--- src/rtl/input_conditioner.sv ---
// Input conditioner for two active-low KEY pins and ten active-high SW pins.
// Each raw bit is synchronized, then debounced by a per-bit stable register
// and saturating counter; key press/release events come from stable edges.
// Optional feature macro: INPUT_CONDITIONER_EVENT_LATCH_EN makes key events
// sticky until cleared by evt_clear; when undefined, events are 1-cycle pulses.
module input_conditioner #(
   parameter int DEBOUNCE_CYCLES = 500000
) (
   input  logic       clk,
   input  logic       reset_n,
   input  logic [1:0] key_in,
   input  logic [9:0] sw_in,
   input  logic [1:0] evt_clear,
   output logic [1:0] key_out,
   output logic [9:0] sw_out,
   output logic [1:0] key_press,
   output logic [1:0] key_release
);

   localparam int              NB      = 12;
   localparam int              CW      = $clog2(DEBOUNCE_CYCLES);
   localparam logic [CW-1:0]   CNT_MAX = CW'(DEBOUNCE_CYCLES - 1);
   // Bits [1:0] are keys (idle high), bits [11:2] are switches (idle low).
   localparam logic [NB-1:0]   IDLE    = {10'h000, 2'b11};

   logic [NB-1:0] raw;
   logic [NB-1:0] sync1;
   logic [NB-1:0] sync2;
   logic [NB-1:0] stable;
   logic [NB-1:0] load;
   logic [CW-1:0] cnt [NB];
   logic [1:0]    press_set;
   logic [1:0]    release_set;

   assign raw = {sw_in, key_in};

   // Two-flop synchronizer bringing every raw pin into the clk domain.
   always_ff @(posedge clk or negedge reset_n) begin
      // NOTE: sequential state uses non-blocking assignments so sync2 sees the old sync1.
      if (!reset_n) begin
         sync1 <= IDLE;
         sync2 <= IDLE;
      end else begin
         sync1 <= raw;
         sync2 <= sync1;
      end
   end

   // A bit is accepted once it has differed from stable for DEBOUNCE_CYCLES cycles.
   always_comb begin
      // NOTE: default first so no path leaves load unassigned (prevents a latch).
      load = '0;
      for (int i = 0; i < NB; i++) begin
         load[i] = (sync2[i] != stable[i]) && (cnt[i] == CNT_MAX);
      end
   end

   // Per-bit debounce counters and stable registers; counters saturate via load.
   always_ff @(posedge clk or negedge reset_n) begin
      if (!reset_n) begin
         stable <= IDLE;
         // NOTE: the counter array is ordinary flops, so it is reset like any other state.
         for (int i = 0; i < NB; i++) cnt[i] <= '0;
      end else begin
         for (int i = 0; i < NB; i++) begin
            if (sync2[i] == stable[i]) begin
               cnt[i] <= '0;
            end else if (load[i]) begin
               stable[i] <= sync2[i];
               cnt[i]    <= '0;
            end else begin
               cnt[i] <= cnt[i] + CW'(1);
            end
         end
      end
   end

   // A key press is a stable 1->0 accept, a release is a stable 0->1 accept.
   assign press_set   = load[1:0] &  stable[1:0];
   assign release_set = load[1:0] & ~stable[1:0];

`ifdef INPUT_CONDITIONER_EVENT_LATCH_EN
   // Sticky events: set on the accept edge, cleared after evt_clear; set wins.
   always_ff @(posedge clk or negedge reset_n) begin
      if (!reset_n) begin
         key_press   <= 2'b00;
         key_release <= 2'b00;
      end else begin
         key_press   <= press_set   | (key_press   & ~evt_clear);
         key_release <= release_set | (key_release & ~evt_clear);
      end
   end
`else
   logic evt_clear_unused;
   assign evt_clear_unused = ^evt_clear;

   // Pulse events: high for the single cycle following the accept edge.
   always_ff @(posedge clk or negedge reset_n) begin
      if (!reset_n) begin
         key_press   <= 2'b00;
         key_release <= 2'b00;
      end else begin
         key_press   <= press_set;
         key_release <= release_set;
      end
   end
`endif

   assign key_out = stable[1:0];
   assign sw_out  = stable[NB-1:2];

endmodule

--- config.mk ---
export PLATFORM = ihp-sg13g2
export DESIGN_NAME = input_conditioner
export DESIGN_NICKNAME = d
export VERILOG_FILES = /design/src/rtl/input_conditioner.sv
export SDC_FILE = /design/constraint.sdc
export NUM_CORES = 1
export LEC_CHECK = 0
export ABC_AREA = 1
export BUFFER_PORTS_ARGS = -buffer_cell sg13g2_buf_4
export CAP_MARGIN = 20
export CORE_ASPECT_RATIO = 1.1
export CORE_MARGIN = 20
export CORE_UTILIZATION = 62
export CTS_BUF_LIST = sg13g2_buf_8 sg13g2_buf_16
export DETAILED_ROUTE_END_ITERATION = 6
export PLACE_DENSITY = 0.83
export SLEW_MARGIN = 20
export SYNTH_ARGS = -nofsm -noshare
export SYNTH_HDL_FRONTEND = slang
export SYNTH_SLANG_ARGS = --single-unit
--- constraint.sdc ---
create_clock -name clk -period 3.78 [get_ports clk]
set_clock_uncertainty 0.2 [all_clocks]
set_input_delay 0 -clock clk [delete_from_list [all_inputs] [get_ports clk]]
set_output_delay 0 -clock clk [all_outputs]
set_load 0.1 [all_outputs]
# Yosys cells after proc, flatten, opt, wreduce, memory -nomap -nowiden
# Index checks and enable logic that the tools add are counted.
dict set report classes {
  add_sub_neg 12
  n_eq_ne 36
  mux 24
  bitwise_logic 15
  reduce_logical 24
}
# operator count
set ops {}
lappend ops {{$mux W19} 24}
lappend ops {{$add A19 B1 Y19 const B} 12}
lappend ops {{$eq A19 B19 Y1 const B} 12}
lappend ops {{$reduce_and A2 Y1} 12}
lappend ops {{$eq A1 B1 Y1} 12}
lappend ops {{$logic_and A1 B1 Y1} 12}
lappend ops {{$ne A1 B1 Y1} 12}
lappend ops {{$not A1 Y1} 12}
lappend ops {{$and A2 B2 Y2} 2}
lappend ops {{$not A2 Y2} 1}
dict set report word_totals {
  register_bits 268
  inputBits 16
  out_inout_bits 16
  word_cells 139
}

# Depth between registers and ports, before layout
# Gate-level depths: netlist of run 1.
dict set report logic_depth {
  depth_word 4
  depth_mapped 16
}

# Worst setup path after synthesis of run 1
# No wires, ideal clock.
dict set report synth_path {
  path_type {register -> register}
  from {register cnt[57] in the netlist's numbering}
  to {register cnt[75] in the netlist's numbering}
  setup_ps 122
  arrival_ps 1430
  required_ps 3458
  path_slack_ps 2029
  path_stages_with_launch 16
  synth_period_minus_slack_ps 1751
  path_cell_list {dfrbpq_1 nand2_1 nor2b_1 nand2_2 nor3_2 nand2_1 nor2b_1 nand2_2 nor3_2 nand2_1 nor2b_1 nand2_1 nor2_2 nand2_1 nor2b_1 nor3_1}
}
dict set report synth_between {
  elab_chain_len 4
}
# item line
set synth_rtl {}
lappend synth_rtl {{from (decl)} 31} ;# logic [CW-1:0] cnt [NB];
lappend synth_rtl {{from (signal, indexed assignment)} 72} ;# cnt[i] <= cnt[i] + CW'(1);
lappend synth_rtl {{branches (longest 2 deep; another with $add A19 B1 Y19)} -}
lappend synth_rtl {{$mux W19 *} 68} ;# end else if (load[i]) begin
lappend synth_rtl {{$mux W19 *} 66} ;# if (sync2[i] == stable[i]) begin
# Mark *: on every way between the ends.
# A chain may end at the register's enable or synchronous reset.

# Worst setup path after layout of run 1
dict set report layout_path {
  from {register cnt[38] in the netlist's numbering}
  to {register cnt[55] in the netlist's numbering}
}
# The elaborated chain is that of the path after synthesis.

==> results of run 1 <==
[per-stage QoR]
step	area [µm²]	std cells	hold WS [ns]	utilization (%)	worst slack [ns]
global route	24840	1436	0.002600	72.55	1.416
finish	24840	1436	-0.005887	72.55	1.598
floorplan	21580	1285	-0.1678	-	2.029
CTS	24840	1436	0.001012	72.55	1.604
global placement	22310	1356	-0.1082	65.17	1.839
detailed placement	22310	1356	-0.1081	65.17	1.748
[worst min path at each step]
stage | to | cells past startpoint
2_1_floorplan | sync1[10] | 0
3_3_place_gp | sync1[8] | 1
3_5_place_dp | sync1[5] | 1
4_1_cts | sync2[0] | 0
5_1_grt | sync2[0] | 0
6_report | sync2[11] | 0
[logic make-up (layout without fill, tap and decap cells)]
logic type	after synthesis	in the layout	share of synthesized area [%]
compound gates	16	16	0.6726
xor+xnor	15	15	1.009
buf+inv	213	364	5.515
flops	268	268	60.83
mux	10	10	0.8407
simple gates	763	763	31.13
[cell type report]
class	instances	area, µm²	area share, %
clock inverters	1	10.89	0.04383
clock buffers	49	2027	8.159
inverters	200	1096	4.412
flip-flops and latches	268	13130	52.86
multi-input cells	804	7263	29.24
repair buffers	114	1314	5.289
[per-layer routing]
layer   up-vias  GRT usage (%)  wire (µm)
Metal5        -              0          1
Metal4        2        0.06086        733
Metal3      147          10.74      11530
Metal2     3844          22.29      17770
Metal1     4652              -          -
[registers in the layout, summed over array words and instances (netlist names)]
name	count
key_release	2
sync1	12
cnt	228
key_press	2
stable	12
sync2	12
[placed cells by master, fill, tap and decap left out, types with 12 or more instances in the layout]
cell type	Yosys	routed
nor2_1	272	272
dfrbpq_1	268	268
nor3_1	217	217
inv_1	196	196
nand2_1	90	90
buf_1	13	53
buf_16	0	40
nand3_1	35	35
dlygate4sd3_1	0	30
buf_4	0	29
nor2b_2	26	26
nand2_2	24	24
nor2b_1	20	20
nor4_1	18	18
nand4_1	13	13
xor2_1	12	12
nor3_2	12	12
[where the power goes]
group          total [mW]  switching, mW  internal [mW]
clock                2.52          0.816           1.71
sequential           3.89         0.0149           3.87
combinational       0.124         0.0774         0.0468
==> run metrics, run 1 <==
status=finished, violations left; failing checks=hold timing; via count=8645; number of routed nets with antenna violations=0; GPL Wtd Cong=0.4782; r2r setup slk=1.60 ns; pin count of the biggest net entering global routing=9; hold slack final=-0.005887 ns; terminus of the critical flop-to-flop path=cnt[55]; VDD IR-drop max=0.004208 V; Core Region=34240 µm²; YS warnings=1; Hold Buf Count CTS=30; Initial Utilization=63.04%; Setup-failing EPs final=0; mean post-synth cell area=16.80 µm²; worst min path class=flop to flop; CP endpoint kind=flop; worst min-delay path startpoint=sync1[11]; top_reg_cell synth=dfrbpq_1; Post-route DRC=0; dpl hpwl=20.81 mm; Crit path required time=3.74 ns; total gr overflow=0; Max Transition Viols Final=0; most instantiated cells after synthesis=nor2_1, dfrbpq_1, nor3_1; worst reg2reg path depth=14; most common cell in the synthesized netlist=nor2_1; nets=1447; max-cap viol count=0; worst skew pair latency=0.30 ns; worst path bufs/invs=0; gr usage total=7.911%; postcts setup bufs=0; Cell Rows=51; final WL=30.04 mm; I/O pins=32; Cell variety after synth=27; Design Power=6.536 mW; CTS clk-pin slew, worst paths=0.03 ns; fin crit period=2.182 ns; CP Data Arrival Time=2.15 ns; maximum clock path buffer count=3; port buffer count=29; Yosys top cell by area=dfrbpq_1; H-tree depth=3; Pleak=757.1 nW; WP depth=14; crit path kind=flop to flop; sequential element share of the synthesized area=60.83%; start point of the critical path=cnt[38]; Gate Count Post-Synth=1285; drt pass-1 iters=5; CTS tree=built; routed len/inst=20.92 µm; CP cell instances=nand3_1 > nor2b_2 > nand2_2 > nor2b_2 > nand3_1 > nor2_2 > nand2_2 > nor2b_2 > nand3_1 > nor3_2 > nand2_1 > nor2b_1 > nor2_1 > nor3_1; CP endpoint=cnt[55]; Tap Cells=0; startpoint types=flop; Final period util=57.73%; Root Driver=buf_8; Syn Std Cell Area=21580 µm²; Die H=235.7 µm; Die X-Extent=217.9 µm; CTS resizes=0; max_slew headroom=89.02%; initial detailed-routing violation count=407; initial antenna violation count=0; Yosys top cell area share=60.83%; ratio of cells with drive above 1 in the final layout=11.14%; Synth Net Count=1301; Final Hold Fails=1; synth top area cells=dfrbpq_1, nor2_1, nor3_1; Power per Cell Area=263.1 nW/µm²; first-pass GRT wire length=50.87 mm; FF+latch count, synth=268; cts bufs inserted=43; Worst path max stage delay=0.21 ns; pins over their fanout limit=0; Die Footprint=51350 µm²; Top Family by Delay on Critical Path=simple AND/OR/NAND/NOR gates; R2R Path Start=cnt[38]; ANT cells=0; filler cell count=1419; Num Clock Sinks=268; fmax=458.2 MHz; slowest cell on the critical path=dfrbpq_1; RSZ-0062 raised after global routing=no; Worst Max-Slew Pin Slew=0.2752 ns; CP Max Fanout=5; setup TNS=0 ns; Area Growth Syn to Fin=15.09%; vias in the first global route=8605; vias per std cell=6.020
Note: power is estimated with default switching activity, not from simulation.
==> inputs of run 2 (changes only) <==
Settings changed: CORE_UTILIZATION 62 to 55, PLACE_DENSITY 0.83 to 0.78.
Clock period 3.78 ns to 2 ns, I/O delays scaled along.
==> run metrics, run 2 (synthesis gave the netlist of run 1 again) <==
Die Footprint=56710 µm² (was 51350 µm²); gr usage total=7.094% (was 7.911%); final WL=31.77 mm (was 30.04 mm); initial antenna violation count=0 (unchanged); Pleak=961.4 nW (was 757.1 nW); CP endpoint kind=flop (unchanged); fmax=493.8 MHz (was 458.2 MHz); most frequent cells in the layout=nor2_1, dfrbpq_1, nor3_1 (unchanged); initial detailed-routing violation count=418 (was 407); crit path kind=flop to flop (unchanged); number of routed nets with antenna violations=0 (unchanged); Crit path required time=1.97 ns (was 3.74 ns); worst skew pair latency=0.30 ns (about the same); Final Hold Fails=1 (unchanged); Post-route DRC=0 (unchanged); RSZ-0062 raised after global routing=yes (was no); power share of the combinational group=2.0% (was 1.9%); cts bufs inserted=43 (unchanged); Area after DPL=22470 µm² (was 22310 µm²); first-pass GRT wire length=50.75 mm (was 50.87 mm); worst min path class=flop to flop (unchanged); port buffer count=29 (unchanged); Seq pwr share=59.5% (about the same); Top Metal Used=Metal4 (was Metal5); Cell Rows=54 (was 51); Root Driver=buf_8 (unchanged); Final WS setup=-0.02508 ns (was 1.598 ns); wl on Metal2=18.70 mm (was 17.77 mm); dpl hpwl=20.88 mm (was 20.81 mm); CP Data Arrival Time=1.99 ns (was 2.15 ns); nets=1590 (was 1447); Max Transition Viols Final=0 (unchanged); Initial Utilization=56.05% (was 63.04%); Die X-Extent=228.9 µm (was 217.9 µm); ANT cells=0 (unchanged); I/O pins=32 (unchanged); final instance area=26070 µm² (was 24840 µm²); Tap Cells=0 (unchanged); vias per std cell=5.753 (was 6.020); pins over their fanout limit=0 (unchanged); Internal=10.64 mW (was 5.627 mW); Layout Utilization=67.71% (was 72.55%); total gr overflow=0 (unchanged); fin crit period=2.025 ns (was 2.182 ns); H-tree depth=3 (unchanged); Metal4 routed WL=794 µm (was 733 µm); startpoint types=flop (unchanged); filler cell count=1688 (was 1419); via count=9084 (was 8645); hold slack final=-0.001262 ns (was -0.005887 ns); setup TNS=-0.02508 ns (was 0 ns); Clk pwr share=38.6% (about the same); Design Power=12.36 mW (was 6.536 mW); Biggest register=cnt (unchanged); GPL Wtd Cong=0.4814 (was 0.4782); maximum clock path buffer count=3 (unchanged); pin count of the biggest net entering global routing=9 (unchanged); max reg flops=228 (unchanged); Setup-failing EPs final=1 (was 0); Routed Metal3 length=12.28 mm (was 11.53 mm); ratio of cells with drive above 1 in the final layout=13.62% (was 11.14%); Sw Share=13.91% (was 13.89%); Power per Cell Area=474.2 nW/µm² (was 263.1 nW/µm²); Area Growth Syn to Fin=20.81% (was 15.09%); VDD IR-drop max=0.005823 V (was 0.004208 V); Num Clock Sinks=268 (unchanged); CP Max Fanout=3 (was 5); CTS clk-pin slew, worst paths=0.02 ns (was 0.03 ns); drt pass-1 iters=4 (was 5); most common cell after layout, fill and taps aside=nor2_1 (unchanged); CTS tree=built (unchanged); switching pwr=1.720 mW (was 907.8 µW); Final period util=101.3% (was 57.73%); max-cap viol count=0 (unchanged); failing checks=hold timing, setup timing (was hold timing); status=finished, violations left (unchanged); vias in the first global route=8755 (was 8605); max_slew headroom=90.53% (was 89.02%); Die H=247.8 µm (was 235.7 µm); Worst Max-Slew Pin Slew=0.2375 ns (was 0.2752 ns); routed len/inst=20.12 µm (was 20.92 µm); Core Region=38510 µm² (was 34240 µm²)
run 2: power groups by stage:
stage | logic [mW] | registers (mW) | clock network [mW]
2_1_floorplan | 0.0772 | 7.40 | 0
3_3_place_gp | 0.199 | 7.40 | 0
3_5_place_dp | 0.204 | 7.40 | 0
4_1_cts | 0.242 | 7.35 | 4.82
5_1_grt | 0.272 | 7.35 | 5.01
6_report | 0.243 | 7.35 | 4.77
run 2: worst paths after layout:
| path | start | end | slack (ns) | cells after the start |
|---|---|---|---|---|
| worst max-delay path | cnt[76] | cnt[83] | -0.03 | 21 |
| max in group asynchronous | reset_n | cnt[64] | 0.81 | 5 |
| worst min-delay path | sync1[6] | sync2[6] | -0.001 | 0 |
| worst max register to register | cnt[76] | cnt[83] | -0.03 | 21 |
| worst min register to register | sync1[6] | sync2[6] | -0.001 | 0 |
| min in group asynchronous | reset_n | cnt[113] | 0.19 | 3 |
run 2: repair_timing:
item / CTS / global route
pin swaps: 0 / 41
resized for setup: 1 / 51
endpoints found under the hold margin: 40 / 0
setup buffers: 0 / 122
hold buffers: 30 / 0
endpoints found under the setup margin: 1 / 43
run 2: routing by layer:
metal | vias up | GRT usage [%]
Metal1 | 4936 | -
Metal2 | 3994 | 18.82
Metal3 | 154 | 10.33
Metal4 | 0 | 0.09195
Metal5 | - | 0
run 2: final cells by class:
cell class,count,area [µm²],share of cell area [%]
timing repair buffer,257,2357,9.040
sequential,268,13140,50.40
clock inverter,1,10.89,0.04175
inverter,200,1100,4.217
multi-input combinational,804,7439,28.53
clock buffer,49,2027,7.773
run 2: critical path, stage by stage (launching register included):
cell      delay [ns]
dfrbpq_2        0.19
nand3_1         0.12
nor2b_2         0.08
nand2_2         0.07
nor2b_2         0.07
buf_1           0.09
buf_1           0.08
buf_1           0.08
buf_1           0.08
buf_1           0.07
buf_1           0.06
buf_1           0.07
buf_1           0.06
buf_1           0.07
buf_1           0.07
buf_1           0.07
buf_1           0.07
buf_1           0.08
nand2_1         0.05
inv_1           0.05
nor2_1          0.04
nor3_1          0.07
run 2: per-stage QoR:
stage,setup slack (ns),hold slack (ns),cells
6_report,-0.02508,-0.001262,1579
5_1_grt,-0.1603,0.002566,1579
4_1_cts,0.002066,0.002281,1457
3_5_place_dp,0.01944,-0.1077,1377
3_3_place_gp,0.1314,-0.1080,1377
2_1_floorplan,0.2488,-0.1678,1285
